## config.mk

```make
export PLATFORM = ihp-sg13g2
export DESIGN_NAME = ceyloniac_fetch
export DESIGN_NICKNAME = d
export VERILOG_FILES = /design/src/rtl/ceyloniac_fetch.sv
export SDC_FILE = /design/constraint.sdc
export NUM_CORES = 1
export LEC_CHECK = 0
export BUFFER_PORTS_ARGS = -buffer_cell sg13g2_buf_2
export CAP_MARGIN = 30
export CORE_MARGIN = 20
export CORE_UTILIZATION = 50
export DETAILED_ROUTE_END_ITERATION = 7
export HOLD_SLACK_MARGIN = 0.06
export PLACE_DENSITY_LB_ADDON = 0.25
export SETUP_SLACK_MARGIN = 0.5
export SLEW_MARGIN = 20
export SYNTH_ARGS = -nofsm -noshare
export SYNTH_HDL_FRONTEND = slang
export SYNTH_SLANG_ARGS = --single-unit
```

## constraint.sdc

```tcl
create_clock -name clk -period 1.3 [get_ports clk]
set_input_delay 0.26 -clock clk [delete_from_list [all_inputs] [get_ports clk]]
set_output_delay 0.26 -clock clk [all_outputs]
set_load 0.02 [all_outputs]
```

## src/rtl/ceyloniac_fetch.sv

```systemverilog
// Instruction fetch stage: issues single-outstanding reads to instruction RAM at the current PC,
// buffers returned words for decode, and drives PC increment / branch redirect.
module ceyloniac_fetch #(
  parameter int RAM_ADDR_WIDTH = 16,
  parameter int INSTR_WIDTH    = 32,
  parameter int BUF_DEPTH      = 2
) (
  input  logic                      clk,
  input  logic                      fetch_reset,
  input  logic                      fetch_enable,
  input  logic [RAM_ADDR_WIDTH-1:0] pc_out,
  output logic                      pc_write,
  output logic [RAM_ADDR_WIDTH-1:0] pc_in,
  output logic                      imem_req,
  output logic [RAM_ADDR_WIDTH-1:0] imem_addr,
  input  logic                      imem_ready,
  input  logic                      imem_rvalid,
  input  logic [INSTR_WIDTH-1:0]    imem_rdata,
  input  logic                      branch_taken,
  input  logic [RAM_ADDR_WIDTH-1:0] branch_target,
  output logic                      instr_valid,
  output logic [INSTR_WIDTH-1:0]    instr_data,
  output logic [RAM_ADDR_WIDTH-1:0] instr_pc,
  input  logic                      instr_ready
);

  localparam int PTR_W = $clog2(BUF_DEPTH);
  localparam int CNT_W = PTR_W + 1;

  typedef enum logic [1:0] {
    ST_IDLE,
    ST_REQ,
    ST_WAIT,
    ST_DROP
  } state_e;

  state_e                    state_q, state_d;
  logic [CNT_W-1:0]          count_q, count_d;
  logic [PTR_W-1:0]          rd_ptr_q, rd_ptr_d;
  logic [PTR_W-1:0]          wr_ptr_q, wr_ptr_d;
  logic [RAM_ADDR_WIDTH-1:0] req_pc_q, req_pc_d;
  logic [RAM_ADDR_WIDTH-1:0] buf_pc_q   [BUF_DEPTH];
  logic [RAM_ADDR_WIDTH-1:0] buf_pc_d   [BUF_DEPTH];
  logic [INSTR_WIDTH-1:0]    buf_data_q [BUF_DEPTH];
  logic [INSTR_WIDTH-1:0]    buf_data_d [BUF_DEPTH];

  logic not_full;
  logic accept;
  logic push;
  logic pop;

  assign not_full = (count_q < CNT_W'(BUF_DEPTH));
  assign accept   = imem_req & imem_ready;
  // A branch squashes both the returning word and any same-cycle consumption.
  assign push     = (state_q == ST_WAIT) & imem_rvalid & ~branch_taken;
  assign pop      = instr_valid & instr_ready & ~branch_taken;

  always_ff @(posedge clk or negedge fetch_reset) begin
    if (!fetch_reset) begin
      state_q  <= ST_IDLE;
      count_q  <= '0;
      rd_ptr_q <= '0;
      wr_ptr_q <= '0;
      req_pc_q <= '0;
      for (int i = 0; i < BUF_DEPTH; i++) begin
        buf_pc_q[i]   <= '0;
        buf_data_q[i] <= '0;
      end
    end else begin
      state_q  <= state_d;
      count_q  <= count_d;
      rd_ptr_q <= rd_ptr_d;
      wr_ptr_q <= wr_ptr_d;
      req_pc_q <= req_pc_d;
      for (int i = 0; i < BUF_DEPTH; i++) begin
        buf_pc_q[i]   <= buf_pc_d[i];
        buf_data_q[i] <= buf_data_d[i];
      end
    end
  end

  always_comb begin
    state_d = state_q;
    unique case (state_q)
      ST_IDLE: begin
        if (fetch_enable) state_d = ST_REQ;
      end
      ST_REQ: begin
        if (accept)            state_d = branch_taken ? ST_DROP : ST_WAIT;
        else if (!fetch_enable) state_d = ST_IDLE;
      end
      ST_WAIT: begin
        if (branch_taken)     state_d = imem_rvalid ? ST_REQ : ST_DROP;
        else if (imem_rvalid) state_d = fetch_enable ? ST_REQ : ST_IDLE;
      end
      ST_DROP: begin
        if (imem_rvalid) state_d = (fetch_enable || branch_taken) ? ST_REQ : ST_IDLE;
      end
      default: state_d = ST_IDLE;
    endcase
  end

  always_comb begin
    imem_req    = (state_q == ST_REQ) & not_full;
    imem_addr   = (state_q == ST_REQ) ? pc_out : '0;
    pc_write    = fetch_reset & (accept | branch_taken);
    pc_in       = '0;
    if (pc_write) pc_in = branch_taken ? branch_target : pc_out + RAM_ADDR_WIDTH'(1);
    instr_valid = (count_q != '0);
    instr_data  = instr_valid ? buf_data_q[rd_ptr_q] : '0;
    instr_pc    = instr_valid ? buf_pc_q[rd_ptr_q] : '0;
  end

  always_comb begin
    count_d    = count_q;
    rd_ptr_d   = rd_ptr_q;
    wr_ptr_d   = wr_ptr_q;
    req_pc_d   = accept ? pc_out : req_pc_q;
    buf_pc_d   = buf_pc_q;
    buf_data_d = buf_data_q;
    if (branch_taken) begin
      count_d  = '0;
      rd_ptr_d = '0;
      wr_ptr_d = '0;
    end else begin
      if (push) begin
        buf_pc_d[wr_ptr_q]   = req_pc_q;
        buf_data_d[wr_ptr_q] = imem_rdata;
        wr_ptr_d             = wr_ptr_q + PTR_W'(1);
      end
      if (pop) rd_ptr_d = rd_ptr_q + PTR_W'(1);
      if (push && !pop)      count_d = count_q + CNT_W'(1);
      else if (pop && !push) count_d = count_q - CNT_W'(1);
    end
  end

endmodule

```

==> results.toml, run 1 <==
[grt]
initial_antenna_violation_count = 0
globalRouteTotalUtil_pct = 10.3
grt_first_pass_wirelength_mm = 41.9
grt_remaining_overflow = 0
first_global_vias = 5680
grt_max_degree = 17

[floorplan]
die_area_sq_um = 35700
die_y_um = 189
rows = 38
fp.coreArea_sq_um = 21300
start_util_pct = 52.0
die_x_um = 189
boundaryPins = 154
num_tap_cells = 0

[power]
power_leakage_uw = 0.472
pwr_density_cell_nw_per_um2 = 877
max-vdd-ir-drop_uv = 17200
report.power.total_uw = 15500

[worst_setup_path]
path_buf_inv = 3
critical_path.max_fanout = 6
critical_path.reg2reg.endpoint = "buf_data_q[38]"
data_required_critical_path_ps = 1040
timing.critical_path.max_delay_family = "buffers and inverters"
r2r_start = "state_q[0]"
worst_setup_path_end_kind = "primary output"
critical_path.cell_chain = "nor2b_2, and2_1, o21ai_1, buf_8, buf_16, nor3_2, buf_2"
worstSetupPathType = "flip-flop to primary output"
crit_slowest_cell = "sg13g2_dfrbpq_2"
crit_cells = 7
reg2reg_setup_slack_ps = 60
slowest_delay_ps = 190
critical_path.startpoint_type = "flip-flop"
timing.critical_path.to = "pc_in[12]"
crit_path_start = "state_q[0]"
worst-r2r-cell-count = 8
cp.arrival_ps = 1260

[job]
max-cap-violations = 0

[detailed_routing]
route.vias.total = 5500
routed_wl_mm = 29.5
post_drt_via_cell_ratio = 6.14
drt-pass1-iter-count = 4
drcViolationCount = 0
per_cell_routed_wire_length_um = 32.9
antenna_nets_post_route = 0
initial_drc_count = 437

[synthesis]
postSynthAreaPerCell_sq_um = 19.3
dominantRegCellSynth = "sg13g2_dfrbpq_1"
postSynthCellCount = 574
yosysWarnings = 1
synth_mux_area_share_pct = 18.2
netlist-cell-type-count = 31
synth_simple_gate_area_share_pct = 16.9
synth-seq-area-share_pct = 52.1
xor_and_xnor_fraction_of_the_mapped_netlist_area_pct = 1.05
ys_ff_latch = 118
synth_compound_gate_area_share_pct = 6.09
synth_fp_nets = 645
dominant_combinational_cell_family_by_area_after_synthesis = "multiplexers"
syn_area_sq_um = 11100

[timing]
final.period_utilization_pct = 117
fin_tns_setup_ps = -8130
rsz0062_at_grt = "yes"
max_freq_mhz = 660
finalMaxSlewViolations = 0
finalClockSkew_ps = 4.09
max_slew.worst_pin.slew_ps = 240
relSlewSlack_pct = 90.4
final_critical_path_setup_slack_ps = -216
pins_over_their_fanout_limit = 1
final_hold_viol_count = 0
min_period_ps = 1520
finalSetupViolations = 82

[cells_and_area]
register_area_sq_um = 5790
antennaDiodeCount = 0
final_cell_count_no_fill = 896
areaGrowthSynthToFinish_pct = 59.8
multi_input_area_sq_um = 5230
final_common_cell = "sg13g2_buf_8"
most-common-layout-cells = "sg13g2_buf_8 (124), sg13g2_dfrbpq_1 (113), sg13g2_buf_2 (113)"
post_route_cells_drive_above_1_share_pct = 48.0
fillerInstances = 617
final_nets = 959
utilization_after_layout_pct = 83.2

[clock_network]
cts.reportedPaths.clkPinSlew_ps = 30
clk-insertion-delay-late_ps = 360
clock_sink_count = 118
clock_tree.htree_level_count = 5
cts.hold.buffers_added = 0
cts_tree = "built"
cts_root_buf = "sg13g2_buf_8"
tritoncts.num_buffers = 49
max-clock-path-buffers = 3

[placement]
place.port_buffers = 153
dp_worst_setup_slack_ps = -110
place.gp.congestion = 0.592
dp_hpwl_mm = 18.5
placed_cells = 809

[outcome]
failed_checks = "fanout limit, setup timing"
outcome = "complete, but fails checks"

[hold_path]
hold_path_class = "primary input to flip-flop"
timing.hold.worst_path_depth = 2
registers in the layout, indices dropped and copies added, names as in the netlist:
| signal | count |
|---|---|
| buf_data_q | 64 |
| buf_pc_q | 32 |
| req_pc_q | 16 |
| count_q | 2 |
| state_q | 2 |
| rd_ptr_q | 1 |
| wr_ptr_q | 1 |
synth_stat cells, types with 3 or more instances:
cell type        instances  area [sq um]
sg13g2_a21oi_1          60           544
sg13g2_and2_1           18           163
sg13g2_and3_1            3          38.1
sg13g2_buf_1            17           123
sg13g2_buf_2            11          99.8
sg13g2_buf_4             4          58.1
sg13g2_buf_8            12           283
sg13g2_dfrbpq_1        118          5780
sg13g2_inv_1            10          54.4
sg13g2_mux2_1          109          1980
sg13g2_nand2_1          67           486
sg13g2_nand2b_1         49           445
sg13g2_nand3_1           6          54.4
sg13g2_nor2_1           25           181
sg13g2_nor2b_1           7          63.5
sg13g2_nor3_1           12           109
sg13g2_nor3_2            5          81.6
sg13g2_nor4_1            3          32.7
sg13g2_nor4_2            5           109
sg13g2_o21ai_1          10          90.7
sg13g2_xnor2_1           7           102
cell families after synthesis:
kind of cell              Yosys count
and+or+nand+nor                   209
muxes                             111
xor gates and xnor gates            8
AOI/OAI and AO/OA                  73
DFF                               118
buffers and inverters              55
cell type report:
| cell class | instances | share of cell area (%) |
|---|---|---|
| sequential | 118 | 32.7 |
| multi-input combinational | 401 | 29.5 |
| timing repair buffer | 307 | 28.6 |
| clock buffer | 49 | 8.49 |
| inverter | 11 | 0.451 |
| clock inverter | 10 | 0.307 |
through the flow:
step	hold WS [ps]	area [sq um]
global placement	288	13600
finish	95.1	17700
floorplan	273	12200
CTS	79.8	16900
detailed placement	300	13600
global route	60.2	17700
worst min path at each step:
stage | from | endpoint | slack (ps)
2_1_floorplan | req_pc_q[11] | req_pc_q[11] | 270
3_3_place_gp | req_pc_q[4] | req_pc_q[4] | 290
3_5_place_dp | req_pc_q[9] | req_pc_q[9] | 300
4_1_cts | imem_rdata[27] | buf_data_q[59] | 80
5_1_grt | imem_rdata[13] | buf_data_q[45] | 60
6_report | imem_rdata[22] | buf_data_q[22] | 100
repair_timing:
action / in CTS / in global routing
setup buffers: 21 / 7
resized for setup: 161 / 70
endpoints found under the hold margin: 0 / 0
endpoints found under the setup margin: 199 / 212
pin swaps: 31 / 23
worst register-to-register path, delay by kind of cell, from the launching register on:
kind / cells / stage delay, ps
AND/OR/NAND/NOR: 2 / 240
buffers and inverters: 5 / 510
flip-flops: 1 / 190
multiplexers: 1 / 170
metal layers:
layer | global-route usage, % | wire, um
Metal4 | 0 | 658
Metal3 | 15.5 | 12300
Metal2 | 26.8 | 16500
Metal5 | 0 | 0
where the power goes:
part | switching, uW | internal [uW]
Clock | 1510 | 3660
Combinational | 1250 | 1780
Sequential | 613 | 6730
Total | 3370 | 12200
No activity file was read; power rests on OpenSTA's default activity.
==> run 2, diff against run 1 <==
- CORE_MARGIN: 20 -> 22
==> run 2 against run 1 <==
Compared with the run above: the run still ends with fanout limit, setup timing unresolved; first-iteration DRC count shrank 41%; clock skew up 1.8 ps; sequential power fell by 0.5%; cell area down 1.5%; core utilization shrank 3.6 points; power shrank 1.2%; register-to-register slack worse by 70 ps; via count shrank 1.1%; combinational power fell by 4%; critical path depth fell by 1; die area rose by 4.3%; hold slack got worse by 0.51 ps.
==> results.toml, run 2 (same netlist as run 1, synthesis figures left out) <==
[power]
max-vdd-ir-drop_uv = 15100
pwr_density_cell_nw_per_um2 = 880
power_leakage_uw = 0.506

[placement]
dp_worst_setup_slack_ps = -107
dp_hpwl_mm = 18.9
placed_cells = 807
place.port_buffers = 153
place.gp.congestion = 0.609

[timing]
relSlewSlack_pct = 90.1
fin_hold_ws_ps = 94.6
pins_over_their_fanout_limit = 1
min_period_ps = 1540
final.period_utilization_pct = 118
finalSetupViolations = 87
finalMaxSlewViolations = 0
final_critical_path_setup_slack_ps = -236
max_freq_mhz = 651
max_slew.worst_pin.slew_ps = 249
rsz0062_at_grt = "yes"
finalClockSkew_ps = 5.89
final_hold_viol_count = 0

[worst_setup_path]
cp.arrival_ps = 1280
critical_path.max_fanout = 8
critical_path.startpoint_type = "flip-flop"
data_required_critical_path_ps = 1040
worst_setup_path_end_kind = "primary output"
worstSetupPathType = "flip-flop to primary output"

[detailed_routing]
drcViolationCount = 0
post_drt_via_cell_ratio = 5.95
per_cell_routed_wire_length_um = 31.5
initial_drc_count = 259
drt-pass1-iter-count = 4
routed_wl_mm = 28.8
antenna_nets_post_route = 0
route.vias.total = 5442

[cells_and_area]
regMostFlops = "buf_data_q"
utilization_after_layout_pct = 79.6
areaGrowthSynthToFinish_pct = 57.4
final_cell_count_no_fill = 914
final_common_cell = "sg13g2_buf_2"
antennaDiodeCount = 0
post_route_cells_drive_above_1_share_pct = 45.7
biggestRegsByFlops = "buf_data_q: 64 flops, buf_pc_q: 32 flops, req_pc_q: 16 flops"
largest_register_ffs = 64
final_nets = 977
fillerInstances = 733
most-common-layout-cells = "sg13g2_buf_2 (128), sg13g2_buf_8 (118), sg13g2_dfrbpq_1 (114)"

[grt]
grt_first_pass_wirelength_mm = 41.0
first_global_vias = 5790
initial_antenna_violation_count = 0
globalRouteTotalUtil_pct = 9.80
grt_remaining_overflow = 0
grt_max_degree = 17

[hold_path]
hold_path_class = "primary input to flip-flop"

[clock_network]
cts_tree = "built"
cts.reportedPaths.clkPinSlew_ps = 20
cts_root_buf = "sg13g2_buf_8"
clock_tree.htree_level_count = 5
clock_sink_count = 118
clk-insertion-delay-late_ps = 360
tritoncts.num_buffers = 49
cts.hold.buffers_added = 0
max-clock-path-buffers = 3

[outcome]
outcome = "complete, but fails checks"
failed_checks = "fanout limit, setup timing"

[floorplan]
rows = 39
die_area_sq_um = 37200
num_tap_cells = 0
die_y_um = 193
die_x_um = 193
fp.coreArea_sq_um = 21900
start_util_pct = 50.5
boundaryPins = 154

[job]
max-cap-violations = 0
-- run 2: stage by stage --
stage	TNS (ps)	area [sq um]	power, uW
3_3_place_gp	-849	13600	9310
4_1_cts	-8860	16900	15100
5_1_grt	-18030	17500	15900
6_report	-11160	17500	15400
3_5_place_dp	-1410	13600	9440
2_1_floorplan	-83.1	12200	8800
-- run 2: metal layers --
layer   part of all wire, %  routed length [um]  up-vias  track usage [%]
Metal5                    0                   0        -                0
Metal4                  3.2                 919        0            0.110
Metal3                   42               12100      119             15.0
Metal2                   55               15700     2586             25.3
Metal1                    -                   -     2737                -
-- run 2: worst max-delay path, cell delays in order (launching register included) --
cell and delay [ps]:
sg13g2_dfrbpq_2 190, sg13g2_nor2b_2 120, sg13g2_and2_1 100, sg13g2_o21ai_1 100, sg13g2_buf_8 120, sg13g2_nor4_2 150, sg13g2_buf_2 130
-- run 2: power by group --
group | total (uW) | internal [uW] | switching, uW
combinational | 2910 | 1710 | 1200
sequential | 7300 | 6720 | 572
clock | 5150 | 3660 | 1490
total | 15400 | 12100 | 3260
-- run 2: cell type report --
type	instances	area (sq um)	area share [%]
inverters	11	90.7	0.520
repair buffers	325	4850	27.8
clock buffers	49	1500	8.62
flip-flops and latches	118	5790	33.2
clock inverters	10	54.4	0.312
multi-input cells	401	5170	29.6
-- run 2: worst paths after layout --
check                                from        endpoint  slack (ps)  depth (start not counted)
max                            state_q[0]       pc_in[13]        -240                          6
min                        imem_rdata[26]  buf_data_q[58]          90                          2
max reg2reg                    state_q[0]   buf_data_q[9]         -10                         10
min reg2reg                   req_pc_q[9]     req_pc_q[9]         300                          2
max in group asynchronous     fetch_reset        wr_ptr_q         600                          4
min in group asynchronous     fetch_reset  buf_data_q[31]         360                          3
-- run 2: timing repair --
item | 4_1_cts | 5_1_grt
setup buffers | 29 | 19
setup endpoints to repair | 229 | 247
gates resized for setup | 165 | 36
pin swaps | 29 | 13
gates cloned | 0 | 0
==> run 3, diff against run 2 <==
- CORE_ASPECT_RATIO: not set -> 1.5
==> run 3 against run 2 <==
Compared with the run above: the run still ends with fanout limit, setup timing unresolved; register-to-register slack improved by 50 ps; first-iteration DRC count rose by 31%; routed wire length fell by 3.6%; sequential share of layout area rose by 0.20 points; global-route usage rose by 0.091 points; cell count fell by 2.1%; highest routed layer unchanged.
==> results.toml, run 3 (same netlist as run 1, synthesis figures left out) <==
[outcome]
outcome = "complete, but fails checks"
failed_checks = "fanout limit, setup timing"

[worst_setup_path]
worstSetupPathType = "flip-flop to primary output"
slowest_delay_ps = 190
cp.arrival_ps = 1250
data_required_critical_path_ps = 1040
path_buf_inv = 2
crit_cells = 6
worst_setup_path_end_kind = "primary output"
timing.critical_path.max_delay_family = "simple AND/OR/NAND/NOR gates"
crit_slowest_cell = "sg13g2_dfrbpq_2"
worst-r2r-cell-count = 8
critical_path.startpoint_type = "flip-flop"
critical_path.cell_chain = "nor2b_2, and2_1, o21ai_1, buf_8, nor4_2, buf_2"
critical_path.max_fanout = 6

[detailed_routing]
routed_wl_mm = 27.8
initial_drc_count = 339
drcViolationCount = 0
route.vias.total = 5451
per_cell_routed_wire_length_um = 31.0
drt-pass1-iter-count = 4
post_drt_via_cell_ratio = 6.09
antenna_nets_post_route = 0

[clock_network]
cts_tree = "built"
max-clock-path-buffers = 3
clock_tree.htree_level_count = 5
tritoncts.num_buffers = 49
clock_sink_count = 118
cts.reportedPaths.clkPinSlew_ps = 20
clk-insertion-delay-late_ps = 370
cts_root_buf = "sg13g2_buf_8"

[cells_and_area]
biggestRegsByFlops = "buf_data_q: 64 flops, buf_pc_q: 32 flops, req_pc_q: 16 flops"
register_area_sq_um = 5790
areaGrowthSynthToFinish_pct = 56.5
fillerInstances = 755
post_route_cells_drive_above_1_share_pct = 45.8
regMostFlops = "buf_data_q"
multi_input_area_sq_um = 5180
antennaDiodeCount = 0
largest_register_ffs = 64
final_common_cell = "sg13g2_buf_8"
most-common-layout-cells = "sg13g2_buf_8 (123), sg13g2_dfrbpq_1 (114), sg13g2_buf_2 (114)"
final_nets = 958
layout.cell_area.non_filler_sq_um = 17300

[power]
report.power.total_uw = 15300
power_leakage_uw = 0.516
pwr_density_cell_nw_per_um2 = 881
max-vdd-ir-drop_uv = 15300

[hold_path]
timing.hold.worst_path_depth = 2
hold_path_class = "primary input to flip-flop"

[floorplan]
start_util_pct = 50.3
rows = 48
die_x_um = 166
fp.coreArea_sq_um = 22000
die_y_um = 226
num_tap_cells = 0
boundaryPins = 154
die_area_sq_um = 37500

[timing]
max_freq_mhz = 660
max_slew.worst_pin.slew_ps = 222
min_period_ps = 1510
final_hold_viol_count = 0
finalSetupViolations = 78
relSlewSlack_pct = 91.1
finalClockSkew_ps = 8.14
final_critical_path_setup_slack_ps = -214
pins_over_their_fanout_limit = 1
finalMaxSlewViolations = 0
rsz0062_at_grt = "yes"
final.period_utilization_pct = 116

[placement]
dp_hpwl_mm = 19.2
place.gp.congestion = 0.591
place_area_sq_um = 13700
place.port_buffers = 153
dp_worst_setup_slack_ps = -131

[grt]
initial_antenna_violation_count = 0
grt_remaining_overflow = 0
grt_first_pass_wirelength_mm = 41.5
first_global_vias = 5727
grt_max_degree = 17
globalRouteTotalUtil_pct = 9.89

[job]
max-cap-violations = 0
==> run 3: cell count changes in the layout (fill, tap and decap cells not counted), sizes merged <==
| cell | delta |
|---|---|
| buf | -20 |
| dlygate4sd3 | +1 |
==> run 3: layer usage <==
metal	GRT usage, %	routed length, um	vias up
Metal5	0	0	-
Metal4	0.575	1030	0
Metal3	14.3	11400	155
Metal2	25.8	15400	2604
Metal1	-	-	2692
==> run 3: cell type report <==
cell class,count,share of cell area (%)
sequential,118,33.4
inverter,11,0.481
clock buffer,49,8.67
clock inverter,10,0.314
multi-input combinational,401,29.8
timing repair buffer,306,27.3
==> run 3: worst paths after layout <==
check / from / endpoint / slack (ps)
min reg2reg: req_pc_q[11] / req_pc_q[11] / 320
max: state_q[0] / pc_in[8] / -210
min in group asynchronous: fetch_reset / buf_pc_q[0] / 270
max in group asynchronous: fetch_reset / buf_data_q[16] / 550
max reg2reg: state_q[0] / buf_pc_q[25] / 40
min: imem_rdata[8] / buf_data_q[40] / 100
==> run 3: power by group <==
group / total, uW / internal, uW / switching, uW
Combinational: 2850 / 1680 / 1170
Clock: 5150 / 3660 / 1490
Sequential: 7270 / 6720 / 548
==> run 3: through the flow <==
stage / instances / hold WS, ps / setup TNS [ps] / utilization, %
finish: 895 / 96.2 / -11740 / 78.7
global route: 895 / 66.4 / -17100 / 78.7
CTS: 886 / 71.4 / -8310 / 76.9
detailed placement: 804 / 302 / -950 / 62.1
global placement: 804 / 289 / -615 / 62.1
floorplan: 574 / 273 / -83.1 / -
==> run 3: repair_timing <==
item,in CTS,in global routing
hold buffers,0,1
gates resized for setup,147,30
hold endpoints to repair,0,1
setup buffers,23,8
pin swaps,13,7
setup endpoints to repair,207,200
